**src/rtl/pr2_pkg.sv**
```systemverilog
// Shared PR2 (ID/EX) layout: field positions, opcode match constants and ctrl bit indices.
// Every PR2 reader and writer imports this so the layout lives in one place.
package pr2_pkg;

    localparam int PR_WIDTH   = 500;

    localparam int INSTR_LSB  = 0;
    localparam int INSTR_MSB  = 31;
    localparam int PC_LSB     = 32;
    localparam int PC_MSB     = 95;
    localparam int RD1_LSB    = 96;
    localparam int RD1_MSB    = 159;
    localparam int RD2_LSB    = 160;
    localparam int RD2_MSB    = 223;
    localparam int RD_LSB     = 224;
    localparam int RD_MSB     = 228;
    localparam int RSV0_LSB   = 229;
    localparam int RSV0_MSB   = 231;
    localparam int IMM_LSB    = 232;
    localparam int IMM_MSB    = 295;
    localparam int CTRL_LSB   = 296;
    localparam int CTRL_MSB   = 305;
    localparam int VALID_BIT  = 306;
    localparam int RSV1_LSB   = 307;

    localparam logic [5:0]  OP_B    = 6'b000101;
    localparam logic [6:0]  OP_CB   = 7'b1011010;
    localparam logic [10:0] OP_LDUR = 11'b11111000010;
    localparam logic [10:0] OP_STUR = 11'b11111000000;
    localparam logic [9:0]  OP_ADDI = 10'b1001000100;
    localparam logic [9:0]  OP_SUBI = 10'b1101000100;

    localparam int CTRL_W         = 10;
    localparam int CTRL_REGWRITE  = 0;
    localparam int CTRL_MEMTOREG  = 1;
    localparam int CTRL_MEMWRITE  = 2;
    localparam int CTRL_MEMREAD   = 3;
    localparam int CTRL_UNCOND    = 4;
    localparam int CTRL_BRANCH    = 5;
    localparam int CTRL_ALUSRC    = 6;
    localparam int CTRL_ALUOP_LSB = 7;
    localparam int CTRL_ALUOP_MSB = 8;
    localparam int CTRL_REG2LOC   = 9;

    // EX-stage branch target: the stored immediate is a word offset.
    function automatic logic [63:0] branch_target(input logic [63:0] pc, input logic [63:0] imm);
        return pc + {imm[61:0], 2'b00};
    endfunction

endpackage

```
**src/rtl/imm_sign_extend.sv**
```systemverilog
// Combinational immediate extraction for the decode stage: picks and extends the
// immediate field by instruction format; result is an unshifted word/byte offset.
module imm_sign_extend (
    input  logic [31:0] instr,
    output logic [63:0] imm
);
    import pr2_pkg::*;

    logic signed [25:0] b_off;
    logic signed [18:0] cb_off;
    logic signed [8:0]  d_off;
    logic        [11:0] i_imm;

    assign b_off  = instr[25:0];
    assign cb_off = instr[23:5];
    assign d_off  = instr[20:12];
    assign i_imm  = instr[21:10];

    // Arithmetic immediates are unsigned; all address offsets are two's complement.
    always_comb begin
        imm = 64'h0;
        if (instr[31:26] == OP_B)
            imm = 64'(b_off);
        else if (instr[31:25] == OP_CB)
            imm = 64'(cb_off);
        else if (instr[31:21] == OP_LDUR || instr[31:21] == OP_STUR)
            imm = 64'(d_off);
        else if (instr[31:22] == OP_ADDI || instr[31:22] == OP_SUBI)
            imm = {52'h0, i_imm};
    end

endmodule

```
**src/rtl/id_ex_pipeline_writer.sv**
```systemverilog
// Writer side of the ID/EX (PR2) register: packs decode fields, then registers them
// with flush > stall > load priority and counts every bubble it inserts.
module id_ex_pipeline_writer #(
    parameter int PR_WIDTH  = 500,
    parameter int CNT_WIDTH = 16
) (
    input  logic                 clk,
    input  logic                 rst_n,
    input  logic                 in_valid,
    input  logic [31:0]          instr,
    input  logic [63:0]          pc,
    input  logic [63:0]          rd1,
    input  logic [63:0]          rd2,
    input  logic [9:0]           ctrl,
    input  logic                 stall,
    input  logic                 flush,
    output logic [PR_WIDTH-1:0]  PR2,
    output logic [CNT_WIDTH-1:0] bubble_cnt
);
    import pr2_pkg::*;

    logic [63:0]          imm_p0;
    logic [PR_WIDTH-1:0]  pr2_p0;
    logic [PR_WIDTH-1:0]  pr2_p1;
    logic [CNT_WIDTH-1:0] bubble_cnt_q;

    imm_sign_extend u_imm_sign_extend (
        .instr (instr),
        .imm   (imm_p0)
    );

    // Stage p0: combinational pack; reserved ranges stay at the zero default.
    always_comb begin
        pr2_p0                      = '0;
        pr2_p0[INSTR_MSB:INSTR_LSB] = instr;
        pr2_p0[PC_MSB:PC_LSB]       = pc;
        pr2_p0[RD1_MSB:RD1_LSB]     = rd1;
        pr2_p0[RD2_MSB:RD2_LSB]     = rd2;
        pr2_p0[RD_MSB:RD_LSB]       = instr[4:0];
        pr2_p0[IMM_MSB:IMM_LSB]     = imm_p0;
        pr2_p0[CTRL_MSB:CTRL_LSB]   = ctrl;
        pr2_p0[VALID_BIT]           = 1'b1;
    end

    // Stage p1: the PR2 register. Flush beats stall so a flushed slot never keeps stale data.
    always_ff @(posedge clk or negedge rst_n) begin
        if (!rst_n) begin
            pr2_p1       <= '0;
            bubble_cnt_q <= '0;
        end else if (flush) begin
            pr2_p1       <= '0;
            bubble_cnt_q <= bubble_cnt_q + CNT_WIDTH'(1);
        end else if (stall) begin
            pr2_p1       <= pr2_p1;
            bubble_cnt_q <= bubble_cnt_q;
        end else if (in_valid) begin
            pr2_p1       <= pr2_p0;
        end else begin
            pr2_p1       <= '0;
            bubble_cnt_q <= bubble_cnt_q + CNT_WIDTH'(1);
        end
    end

    assign PR2        = pr2_p1;
    assign bubble_cnt = bubble_cnt_q;

endmodule

```
**config.mk**
```make
export PLATFORM = asap7
export DESIGN_NAME = id_ex_pipeline_writer
export DESIGN_NICKNAME = d
export VERILOG_FILES = /design/src/rtl/pr2_pkg.sv /design/src/rtl/imm_sign_extend.sv /design/src/rtl/id_ex_pipeline_writer.sv
export SDC_FILE = /design/constraint.sdc
export NUM_CORES = 1
export LEC_CHECK = 0
export BUFFER_PORTS_ARGS = -buffer_cell BUFx2_ASAP7_75t_R
export CAP_MARGIN = 10
export CORE_AREA = 1 1 24.6 24.8
export CORNER = BC
export CTS_BUF_LIST = BUFx2_ASAP7_75t_R BUFx4_ASAP7_75t_R BUFx8_ASAP7_75t_R
export CTS_CLUSTER_SIZE = 30
export DETAILED_ROUTE_END_ITERATION = 10
export DIE_AREA = 0 0 25.6 25.8
export PLACE_DENSITY_LB_ADDON = 0.15
export REMOVE_ABC_BUFFERS = 1
export SYNTH_ARGS = -nofsm -noshare
export SYNTH_HDL_FRONTEND = slang
export SYNTH_SLANG_ARGS = --single-unit
```
**constraint.sdc**
```tcl
# times in ps, capacitances in fF
create_clock -name clk -period 232 [get_ports clk]
set_input_delay 46.4 -clock clk [delete_from_list [all_inputs] [get_ports clk]]
set_output_delay 46.4 -clock clk [all_outputs]
set_load 2 [all_outputs]
```
# Word level (Yosys, flattened, before mapping)
# Index checks and enable logic that the tools add are counted.
[word_totals] reg_bits=516 in_bits=239 elab_cells=24 out_inout_bits=516
[op_classes] eq_ne=8 n_reduce_logical=3 n_mux=10 addsub=1
[ops] cell="2-to-1 mux 500 bit" count=2
[ops] cell="2-to-1 mux 307 bit" count=1
[ops] cell="2-to-1 mux 64 bit" count=3
[ops] cell="2-to-1 mux 16 bit" count=3
[ops] cell="== test 11 bit (second input constant)" count=2
[ops] cell="== test 10 bit (second input constant)" count=2
[ops] cell="adder 16 x 1 -> 16 bit (second input constant)" count=1
[ops] cell="2-to-1 mux 12 bit" count=1
[ops] cell="== test 7 bit (second input constant)" count=1
[ops] cell="== test 6 x 3 -> 1 bit (second input constant)" count=1
[ops] cell="inequality test 2 x 1 -> 1 bit (second input constant)" count=2
[ops] cell="logical OR 1 bit" count=2
[ops] cell="AND reduction 2 bit" count=1

# Logic depth before layout (Yosys ltp)
# Gate-level depths: netlist (run 1).
[logic_depth] ltp_word=9 ltp_mapped=7 ltp_nobuf=5

# Cells and area by module
# A second synthesis (run 1) with hierarchy kept.
[unflattened] hier_cells=1376 hier_area_um2=204.732
[modules_own_cells] mod="id_ex_pipeline_writer" seq_area_each_um2=119.410 cells_each=1272 n_inst=1 area_per_inst_um2=194.687
[modules_own_cells] mod="imm_sign_extend" seq_area_each_um2=0.000 cells_each=104 n_inst=1 area_per_inst_um2=10.046

# Worst setup path after synthesis (run 1)
# No wires, ideal clock.
[synth_path] path_type="register -> register" startpoint="register bubble_cnt_q[0] (netlist: bubble_cnt[0])" endpoint="register bubble_cnt_q[15] (netlist: bubble_cnt[15])" required_ps=216.7 path_buffers=0 path_slack_ps=33.2 period_less_slack_ps=198.8 stages_incl_launch_ff=6 arrival_time_ps=183.5 setup_time_ps=15.3 cell_sequence="DFFASRHQNx1 -> OR3x1 -> AO211x2 -> OR4x2 -> OR5x1 -> XNOR2x1"
[synth_via] elab_chain_cells=4
[synth_rtl] item="start, declared" line_no="id_ex_pipeline_writer.sv:25" text="logic [CNT_WIDTH-1:0] bubble_cnt_q;"
[synth_rtl] item="start signal, assigned" line_no="id_ex_pipeline_writer.sv:52" text="bubble_cnt_q <= bubble_cnt_q + CNT_WIDTH'(1);"
[synth_rtl] item="start signal, assigned" line_no="id_ex_pipeline_writer.sv:55" text="bubble_cnt_q <= bubble_cnt_q;"
[synth_rtl] item="start signal, assigned" line_no="id_ex_pipeline_writer.sv:60" text="bubble_cnt_q <= bubble_cnt_q + CNT_WIDTH'(1);"
[synth_rtl] item="adder 16 x 1 -> 16 bit (*)" line_no="id_ex_pipeline_writer.sv:52, id_ex_pipeline_writer.sv:60"
[synth_rtl] item="2-to-1 mux 16 bit" line_no="id_ex_pipeline_writer.sv:56" text="end else if (in_valid) begin"
[synth_rtl] item="2-to-1 mux 16 bit" line_no="id_ex_pipeline_writer.sv:53" text="end else if (stall) begin"
[synth_rtl] item="2-to-1 mux 16 bit (*)" line_no="id_ex_pipeline_writer.sv:50" text="end else if (flush) begin"
# Every way passes the cells marked *; elsewhere a longest branch is shown, timed or not. The select of a mux whose other input is x is not followed.
# A chain may end at the register's enable or synchronous reset.

==> results of run 1 <==
-- through the flow --
stage	worst slack [ps]	utilization	power, W
3_3_place_gp	20.7	0.418	0.00212
5_1_grt	3.98	0.463	0.00387
2_1_floorplan	-592	-	0.00178
6_report	12.9	0.463	0.00374
4_1_cts	5.43	0.463	0.00377
3_5_place_dp	19.9	0.418	0.00212
-- cells in the mapped netlist --
master	number	area (um2)
XNOR2x1	3	0.525
AO211x2	1	0.233
AO32x1	261	30.4
AND2x2	5	0.437
AND4x1	3	0.306
BUFx2	329	24.0
AO21x1	10	0.875
AOI221x1	8	1.63
OR5x1	2	0.233
XNOR2x2	9	1.44
INVx1	285	12.5
OR3x4	1	0.131
OR4x1	2	0.204
AO221x1	12	1.75
NOR2x1	3	0.262
AOI21x1	1	0.117
NAND2x1	10	0.875
OAI21x1	4	0.467
TIEHIx1	1	0.0437
TIELOx1	1	0.0437
AND3x1	2	0.175
OR4x2	2	0.233
OR2x2	20	1.75
AND5x1	3	0.350
OR3x1	2	0.175
DFFASRHQNx1	277	105
OR3x2	1	0.102
-- worst max path at each step --
stage / end / slack [ps] / cells past startpoint
2_1_floorplan: PR2[100]$_DFFE_PN0P_ / -592 / 3
3_3_place_gp: PR2[232]$_DFFE_PN0P_ / 21 / 6
3_5_place_dp: PR2[235]$_DFFE_PN0P_ / 20 / 6
4_1_cts: PR2[276] / 5 / 3
5_1_grt: PR2[292] / 4 / 3
6_report: PR2[276] / 13 / 3
-- area by class of cell --
class	instances	area, um2
fillers	2966	297
flip-flops and latches	277	105
repair buffers	824	61.5
multi-input cells	365	42.8
tie cells	473	20.7
inverters	285	12.5
clock buffers	51	8.21
well taps	174	5.07
clock inverters	5	0.335
-- routing by layer --
metal  wire length [um]  GRT usage  vias to the layer above
M5                  409     0.0418                        0
M2                 1930      0.214                     8469
M3                 2580      0.189                     1485
M1                    -          -                     5597
M7                    0          0                        -
M4                  969     0.0678                      455
M6                    0          0                        0
-- kinds of logic (layout without fill, tap and decap cells) --
family | after synthesis | count (layout) | share of synthesized area
xor+xnor | 12 | 12 | 0.0107
compound gates | 297 | 297 | 0.193
simple gates | 56 | 56 | 0.0284
flops | 277 | 277 | 0.570
other cells | 2 | 473 | 0.000475
buf+inv | 614 | 1165 | 0.198
-- registers in the layout (all words and copies together) (netlist names) --
name / count
PR2: 261
bubble_cnt: 16
-- repair_timing --
action                     in CTS  in global routing
hold buffers                  221                  2
setup endpoints to repair       0                 19
resized for setup               0                  1
hold endpoints to repair      250                  2
-- power by group --
| group | total, W | internal [W] | switching [W] |
|---|---|---|---|
| registers | 0.00132 | 0.00126 | 0.0000594 |
| clock network | 0.00156 | 0.000899 | 0.000657 |
| logic | 0.000869 | 0.000382 | 0.000487 |
| total | 0.00374 | 0.00254 | 0.00120 |
==> metrics.yaml, run 1 <==
sta:
  worst_pin_slew_ps: 167
  fin_setup_tns_ps: 0
  relSlewSlack: 0.478
  finalCritPeriodShare: 0.944
  final_hold_viol_count: 0
  clock_skew_ps: 1.60
  fmax_mhz: 4560
  layout_min_cycle_time_ps: 219
  rsz0062_at_grt: "no"
  slew_viol_final: 0
  holdWs_ps: 4.75
  setup_viol: 0
cells_and_area:
  final_common_cell: "BUFx2"
  antennaDiodeCount: 0
  final_cells: 2454
  nets: 2500
  area_growth_pct: 39.0
  layout_common_cells: "BUFx2 (786), INVx1 (284), DFFASRHQNx1 (277), TIEHIx1 (277), AO32x1 (261)"
  layout-drive-gt1-share: 0.404
  final_area_um2: 256
route:
  vias: 16000
  drtIter0Drc: 322
  drt.antenna.violating_nets: 0
  dr.pass1.iters: 4
  drc_errors: 0
  avgViaCountPerCell: 6.52
  avgRoutedWirePerCell_um: 2.40
  wirelength_um: 5890
die:
  core_um2: 553
  row_count: 87
  dieHeight_um: 25.8
  die_width_um: 25.6
  die_area_um2: 660
  initial_utilization: 0.333
  ios: 755
power_and_ir_drop:
  power_leakage_nw: 112
  ir_drop_uv: 4310
  p_per_area_mw_per_mm2: 14600
worst_setup_path:
  end_kind: "output pin"
  slowest_stage: "DFFASRHQNx1"
  cp-start-kind: "register"
  required_ps: 186
  crit_path_max_fanout: 39
  cp_cell_sequence: "INVx1 > BUFx4f > BUFx2"
  crit_arrival_ps: 173
  critPathTopFamily: "buffers and inverters"
  slowest_delay_ps: 45
  worstRegToRegCells: 5
  critical_path.startpoint: "PR2[295]$_DFFE_PN0P_"
  worst-path-buf-inv: 3
  worstSetupPathType: "reg2out"
  reg2reg_slack_ps: 31
  r2r_start: "bubble_cnt[0]$_DFFE_PN0P_"
  r2r_end: "bubble_cnt[15]$_DFFE_PN0P_"
clock_tree:
  cts_root_buf: "BUFx8"
  cts_buffer_depth: 3
  post_cts.repair.setup_buffers: 0
  worst_setup_hold_path_clk_slew_ps: 11
  cts_tree: "built"
  cts_made_buffers: 35
  cts_num_sinks: 277
  clock_latency_ps: 62
  htreeDepth: 2
yosys:
  ys_seq_area_frac: 0.570
  yosysWarningCount: 1
  synth_seq_cells: 277
  ys_types: 27
  synthCells: 1258
  syn_avg_cell_area_um2: 0.146
  netlist_area_um2: 184
status:
  outcome: "finished clean"
global_route:
  grtUsageTotal: 0.103
  grt_pass1_vias: 15400
  grt.overflow.total: 0
  grt_pass1_wl_um: 8640
  grt_max_degree: 62
placed_design:
  post-place-cells: 2175
  port_buffers: 558
  hpwl_um: 4380
  dpl_cell_area_um2: 231
  gp_congestion: 0.580
worst_hold_path:
  min_path_type: "in2reg"
  hold_path_end: "PR2[28]$_DFFE_PN0P_"
  holdPathStages: 2
  worstHoldStart: "instr[28]"
flow_run:
  maxCapViolCount: 0
Power figures use the tool's default switching activity.
==> inputs of run 2 (changes only) <==
--- a/config.mk
+++ b/config.mk
@@ -7,12 +7,13 @@
 export LEC_CHECK = 0
 export BUFFER_PORTS_ARGS = -buffer_cell BUFx2_ASAP7_75t_R
 export CAP_MARGIN = 10
-export CORE_AREA = 1 1 24.6 24.8
+export CORE_ASPECT_RATIO = 1.4
+export CORE_MARGIN = 1
+export CORE_UTILIZATION = 30
 export CORNER = BC
 export CTS_BUF_LIST = BUFx2_ASAP7_75t_R BUFx4_ASAP7_75t_R BUFx8_ASAP7_75t_R
 export CTS_CLUSTER_SIZE = 30
 export DETAILED_ROUTE_END_ITERATION = 10
-export DIE_AREA = 0 0 25.6 25.8
 export PLACE_DENSITY_LB_ADDON = 0.15
 export REMOVE_ABC_BUFFERS = 1
 export SYNTH_ARGS = -nofsm -noshare
==> metrics.yaml, run 2 (synthesis results as in run 1) <==
die:
  die_width_um: 22.9  # -10%
  die_area_um2: 719  # +8.8%
  ios: 755  # unchanged
  core_um2: 609  # +10%
  initial_utilization: 0.302  # -0.0308
  dieHeight_um: 31.3  # +21%
  row_count: 108  # +24%
worst_setup_path:
  cp-start-kind: "register"
  end_kind: "output pin"
  slowest_stage: "DFFASRHQNx1"
  crit_path_max_fanout: 39  # unchanged
  cp_cell_sequence: "INVx1 > BUFx5 > BUFx2"
  worst-path-buf-inv: 3  # unchanged
  crit_arrival_ps: 175  # +2 ps
  worstSetupPathType: "reg2out"
  critPathTopFamily: "buffers and inverters"
  slowest_delay_ps: 46  # about the same
  required_ps: 186  # about the same
clock_tree:
  clock_latency_ps: 66  # +4 ps
  htreeDepth: 1  # -1
  cts_made_buffers: 31  # -11%
  cts_root_buf: "BUFx8"
  cts_tree: "built"
  worst_setup_hold_path_clk_slew_ps: 12  # about the same
  cts_buffer_depth: 3  # unchanged
  cts_num_sinks: 277  # unchanged
global_route:
  grt_pass1_wl_um: 8970  # +3.8%
  grt_max_degree: 125  # +100%
  grtUsageTotal: 0.0970  # -0.00610
  grt_pass1_vias: 16100  # +4.8%
  grt.overflow.total: 0  # unchanged
placed_design:
  hpwl_um: 4400  # +0.47%
  preCtsSetupSlack_ps: 18.5  # -1.35 ps
  gp_congestion: 0.573  # -1.2%
  port_buffers: 558  # unchanged
sta:
  finalCritPeriodShare: 0.953  # +0.00908
  worst_pin_slew_ps: 263  # +96.0 ps
  final_hold_viol_count: 0  # unchanged
  setup_viol: 0  # unchanged
  rsz0062_at_grt: "no"
  relSlewSlack: 0.178  # -0.300
  clock_skew_ps: 4.24  # +2.63 ps
  layout_min_cycle_time_ps: 221  # +2.11 ps
  setup_ws_ps: 10.8  # -2.11 ps
  fmax_mhz: 4520  # -0.95%
  slew_viol_final: 0  # unchanged
power_and_ir_drop:
  switchingPower_w: 0.00120  # about the same
  power_leakage_nw: 120  # +6.8%
  seqPwrFrac: 0.362  # +0.010
  comb_power_share: 0.257  # +0.025
  total_power_w: 0.00365  # -2.6%
  internal-power_w: 0.00245  # -3.8%
  clockPowerShare: 0.380  # -0.036
  switching_share: 0.330  # +0.00830
  ir_drop_uv: 4390  # +1.6%
  p_per_area_mw_per_mm2: 13500  # -7.8%
route:
  drt.antenna.violating_nets: 0  # unchanged
  vias: 16700  # +4.3%
  drc_errors: 0  # unchanged
  avgViaCountPerCell: 6.21  # -4.8%
  drtIter0Drc: 360  # +12%
  avgRoutedWirePerCell_um: 2.25  # -6.1%
  dr.pass1.iters: 4  # unchanged
  wirelength_um: 6060  # +2.8%
cells_and_area:
  final_common_cell: "BUFx2"
  nets: 2689  # +7.6%
  layout-drive-gt1-share: 0.450  # +0.0461
  area_growth_pct: 46.8
  layout_common_cells: "BUFx2 (991), INVx1 (284), DFFASRHQNx1 (277), TIEHIx1 (277), AO32x1 (261)"
  antennaDiodeCount: 0  # unchanged
  largest_reg_flops: 261  # unchanged
status:
  outcome: "finished clean"
worst_hold_path:
  min_path_type: "in2reg"
flow_run:
  maxCapViolCount: 0  # unchanged
## run 2: cell types whose count changed in the layout (fill, tap and decap cells not counted), sizes merged
| cell | previous run | this run |
|---|---|---|
| BUF | 875 | 1067 |
| INV | 290 | 289 |
## run 2: power by group through the flow
stage / logic (W) / clock network, W / registers, W
floorplan: 0.000436 / 0 / 0.00134
global placement: 0.000776 / 0 / 0.00135
detailed placement: 0.000778 / 0 / 0.00135
CTS: 0.000928 / 0.00142 / 0.00132
global route: 0.000988 / 0.00148 / 0.00133
finish: 0.000939 / 0.00139 / 0.00132
## run 2: per-stage QoR
| stage | hold WS (ps) | utilization | setup TNS [ps] | instance area, um2 | cells |
|---|---|---|---|---|---|
| 2_1_floorplan | 29.5 | - | -158533 | 181 | 1400 |
| 4_1_cts | 0.00824 | 0.441 | 0 | 269 | 2665 |
| 3_3_place_gp | 42.4 | 0.382 | 0 | 233 | 2214 |
| 5_1_grt | 0.0608 | 0.444 | 0 | 271 | 2687 |
| 3_5_place_dp | 43.6 | 0.382 | 0 | 233 | 2214 |
| 6_report | 5.28 | 0.444 | 0 | 271 | 2687 |
## run 2: routing by layer
layer  wire length, um  vias to the layer above  part of all wire  track usage
M1                   -                     5979                 -            -
M2                2070                     9009              0.34        0.202
M3                2730                     1358              0.45        0.187
M4                 887                      344              0.15       0.0558
M5                 367                        0             0.061       0.0340
M6                   0                        0                 0            0
M7                   0                        -                 0            0
## run 2: path summary, 6_finish.rpt
kind / from / end / slack [ps] / cells past startpoint
max: PR2[295]$_DFFE_PN0P_ / PR2[282] / 11 / 3
min: rd2[8] / PR2[168]$_DFFE_PN0P_ / 5 / 3
max reg2reg: bubble_cnt[0]$_DFFE_PN0P_ / bubble_cnt[15]$_DFFE_PN0P_ / 29 / 5
min reg2reg: bubble_cnt[15]$_DFFE_PN0P_ / bubble_cnt[15]$_DFFE_PN0P_ / 43 / 2
max in group asynchronous: rst_n / PR2[222]$_DFFE_PN0P_ / 142 / 4
min in group asynchronous: rst_n / PR2[190]$_DFFE_PN0P_ / 8 / 3
## run 2: repair_timing
action / CTS / global route
hold buffers: 397 / 22
gates cloned: 0 / 0
setup endpoints to repair: 29 / 35
resized for setup: 1 / 1
endpoints found under the hold margin: 280 / 22
setup buffers: 0 / 0
## run 2: final cells by class
class                      count  area, um2
clock buffer                  50       7.12
inverter                     285       12.5
tie                          473       20.7
clock inverter                 4      0.248
fill                        3184        339
timing repair buffer        1017       75.9
tap                          216       6.30
multi-input combinational    365       42.8
sequential                   277        105
## run 2: worst min-delay path, stage by stage
cell and delay (ps):
BUFx2 11, BUFx2 12, AO32x1 13
==> inputs of run 3 (changes only) <==
--- a/config.mk
+++ b/config.mk
@@ -5,6 +5,7 @@
 export SDC_FILE = /design/constraint.sdc
 export NUM_CORES = 1
 export LEC_CHECK = 0
+export ABC_AREA = 1
 export BUFFER_PORTS_ARGS = -buffer_cell BUFx2_ASAP7_75t_R
 export CAP_MARGIN = 10
 export CORE_ASPECT_RATIO = 1.4
@@ -12,7 +13,7 @@
 export CORE_UTILIZATION = 30
 export CORNER = BC
 export CTS_BUF_LIST = BUFx2_ASAP7_75t_R BUFx4_ASAP7_75t_R BUFx8_ASAP7_75t_R
-export CTS_CLUSTER_SIZE = 30
+export CTS_CLUSTER_SIZE = 12
 export DETAILED_ROUTE_END_ITERATION = 10
 export PLACE_DENSITY_LB_ADDON = 0.15
 export REMOVE_ABC_BUFFERS = 1
==> metrics.yaml, run 3 <==
sta:
  holdWs_ps: 5.72  # +0.442 ps
  final_hold_viol_count: 0  # unchanged
  setup_viol: 0  # unchanged
  layout_min_cycle_time_ps: 222  # +0.815 ps
  relSlewSlack: 0.289  # +0.110
  rsz0062_at_grt: "no"
  clock_skew_ps: 1.94  # -2.29 ps
  slew_viol_final: 0  # unchanged
  worst_pin_slew_ps: 228  # -35.3 ps
  finalCritPeriodShare: 0.957  # +0.00351
  fmax_mhz: 4500  # -0.37%
worst_setup_path:
  critPathTopFamily: "buffers and inverters"
  worstRegToRegCells: 8  # +3
  worst-path-buf-inv: 3  # unchanged
  crit_path_max_fanout: 26  # -33%
  cp-start-kind: "register"
  crit_cells: 3  # unchanged
  cp_cell_sequence: "INVx2 > BUFx6f > BUFx2"
  crit_arrival_ps: 176  # about the same
  worstSetupPathType: "reg2out"
  slowest_delay_ps: 45  # about the same
  end_kind: "output pin"
  slowest_stage: "DFFASRHQNx1"
  required_ps: 186  # about the same
route:
  avgRoutedWirePerCell_um: 2.23  # -0.88%
  drt.antenna.violating_nets: 0  # unchanged
  drtIter0Drc: 333  # -7.5%
  m3WireLength_um: 2790  # +2.4%
  wirelength_um: 5910  # -2.4%
  dr.pass1.iters: 6  # +2
  drc_errors: 0  # unchanged
  route.m4.wl_um: 764  # -14%
  wl_m2_um: 1980  # -4.5%
  avgViaCountPerCell: 6.22  # +0.16%
  vias: 16500  # -1.4%
die:
  die_area_um2: 758  # +5.4%
  ios: 755  # unchanged
  initial_utilization: 0.303  # +0.000492
  core_um2: 644  # +5.7%
  die_width_um: 23.6  # +2.6%
  row_count: 111  # +2.8%
  dieHeight_um: 32.2  # +2.7%
global_route:
  grt_pass1_vias: 16000  # -0.67%
  grt_max_degree: 82  # -34%
  grtUsageTotal: 0.0906  # -0.00636
  grt.overflow.total: 0  # unchanged
  grt_pass1_wl_um: 8870  # -1.1%
placed_design:
  post-place-cells: 2339  # +5.6%
  port_buffers: 558  # unchanged
  hpwl_um: 4440  # +1.0%
  gp_congestion: 0.577  # +0.72%
status:
  outcome: "finished clean"
clock_tree:
  post_cts.repair.setup_buffers: 0  # unchanged
  cts_made_buffers: 34  # +9.7%
  htreeDepth: 2  # +1
  cts_tree: "built"
  cts_buffer_depth: 3  # unchanged
  cts_num_sinks: 277  # unchanged
  cts_root_buf: "BUFx8"
  clock_latency_ps: 63  # -3 ps
  worst_setup_hold_path_clk_slew_ps: 12  # about the same
cells_and_area:
  final_cells: 2645  # -1.6%
  antennaDiodeCount: 0  # unchanged
  final_common_cell: "BUFx2"
  largest_reg_flops: 261  # unchanged
  nets: 2641  # -1.8%
  area_growth_pct: 38.7
  layout_common_cells: "BUFx2 (813), INVx1 (302), DFFASRHQNx1 (277), TIEHIx1 (277), AO32x1 (234)"
  layout-drive-gt1-share: 0.391  # -0.0592
yosys:
  ys.flop_type: "DFFASRHQNx1"
  syn_avg_cell_area_um2: 0.142  # -2.8%
  synth_top_area_share: 0.538  # -0.0316
  ys_top_cells_by_area: "DFFASRHQNx1 (54%), AO32x1 (14%), BUFx2 (12%)"
  synth_seq_cells: 277  # unchanged
  netlist_area_um2: 195  # +5.9%
  synth_area_leader_cell: "DFFASRHQNx1"
  yosys-top-cells-count: "BUFx2 (322), INVx1 (303), DFFASRHQNx1 (277)"
  ys_seq_area_frac: 0.538  # -0.0316
  synthCells: 1370  # +8.9%
  ys_types: 24  # -11%
  yosysMostFrequentCell: "BUFx2"
  yosysWarningCount: 1  # unchanged
  ys_async_sr_fraction: 1.00  # unchanged
power_and_ir_drop:
  power_leakage_nw: 118  # -1.6%
  ir_drop_uv: 5350  # +22%
  seqPwrFrac: 0.348  # -0.014
  comb_power_share: 0.241  # -0.016
  switching_share: 0.334  # +0.00459
  switchingPower_w: 0.00124  # +2.9%
  p_per_area_mw_per_mm2: 13700  # +1.5%
  internal-power_w: 0.00246  # +0.78%
  clockPowerShare: 0.412  # +0.032
flow_run:
  maxCapViolCount: 0  # unchanged
worst_hold_path:
  holdPathStages: 3  # unchanged
  min_path_type: "in2reg"
## run 3: cell types whose count changed in the layout (fill, tap and decap cells not counted), sizes merged, moves of 20 or more
cell   previous run  this run
OR2              20         0
BUF            1067       900
OAI21             4        41
AO32            261       234
NOR2              3        38
NOR3              0        29
NAND2            10        38
INV             289       317
## run 3: final timing paths
kind,slack [ps],startpoint,end
min in group asynchronous,14,rst_n,PR2[247]$_DFFE_PN0P_
max in group asynchronous,153,rst_n,PR2[50]$_DFFE_PN0P_
hold / removal,6,rd2[49],PR2[209]$_DFFE_PN0P_
hold reg to reg,39,PR2[247]$_DFFE_PN0P_,PR2[247]$_DFFE_PN0P_
setup reg to reg,53,bubble_cnt[3]$_DFFE_PN0P_,bubble_cnt[15]$_DFFE_PN0P_
setup / recovery,10,PR2[295]$_DFFE_PN0P_,PR2[278]
## run 3: area by class of cell
type / count / area, um2
clock inverters: 8 / 0.569
flip-flops and latches: 277 / 105
inverters: 309 / 13.6
fillers: 3252 / 374
multi-input cells: 456 / 52.6
clock buffers: 49 / 7.76
well taps: 222 / 6.47
tie cells: 473 / 20.7
repair buffers: 851 / 63.8
## run 3: timing repair
item                                    4_1_cts  5_1_grt
hold buffers                                249        0
resized for setup                             1        0
endpoints found under the setup margin       26        0
hold endpoints to repair                    260        0
## run 3: power by group through the flow
stage | clock [W] | combinational, W | sequential [W]
2_1_floorplan | 0 | 0.000459 | 0.00131
3_5_place_dp | 0 | 0.000796 | 0.00131
6_report | 0.00152 | 0.000891 | 0.00129
3_3_place_gp | 0 | 0.000796 | 0.00131
5_1_grt | 0.00161 | 0.000939 | 0.00129
4_1_cts | 0.00156 | 0.000893 | 0.00129
## run 3: tightest hold or removal path: stages
cell    delay, ps
BUFx2          10
BUFx2          12
AO32x1         13
## run 3: layer usage
| layer | share of wire | track usage | vias to the layer above |
|---|---|---|---|
| M1 | - | - | 5911 |
| M2 | 0.34 | 0.186 | 8807 |
| M3 | 0.47 | 0.181 | 1331 |
| M4 | 0.13 | 0.0467 | 407 |
| M5 | 0.063 | 0.0324 | 0 |
| M6 | 0 | 0 | 0 |
| M7 | 0 | 0 | - |
## run 3: metrics by stage
| stage | TNS, ps | worst slack [ps] | area (um2) | utilization | total power, W |
|---|---|---|---|---|---|
| after global routing | 0 | 0.722 | 271 | 0.420 | 0.00385 |
| after global placement | 0 | 23.2 | 244 | 0.379 | 0.00211 |
| after detailed placement | 0 | 23.9 | 244 | 0.379 | 0.00211 |
| after floorplan | -101576 | -459 | 192 | - | 0.00177 |
| final | 0 | 10.0 | 271 | 0.420 | 0.00370 |
| after CTS | 0 | 3.62 | 271 | 0.420 | 0.00374 |
## run 3: logic make-up after synthesis
family          Yosys count  synth area share
xor+xnor                 10           0.00822
simple gates            137            0.0789
other cells               2          0.000448
buf+inv                 635             0.192
compound gates          309             0.182
flops                   277             0.538
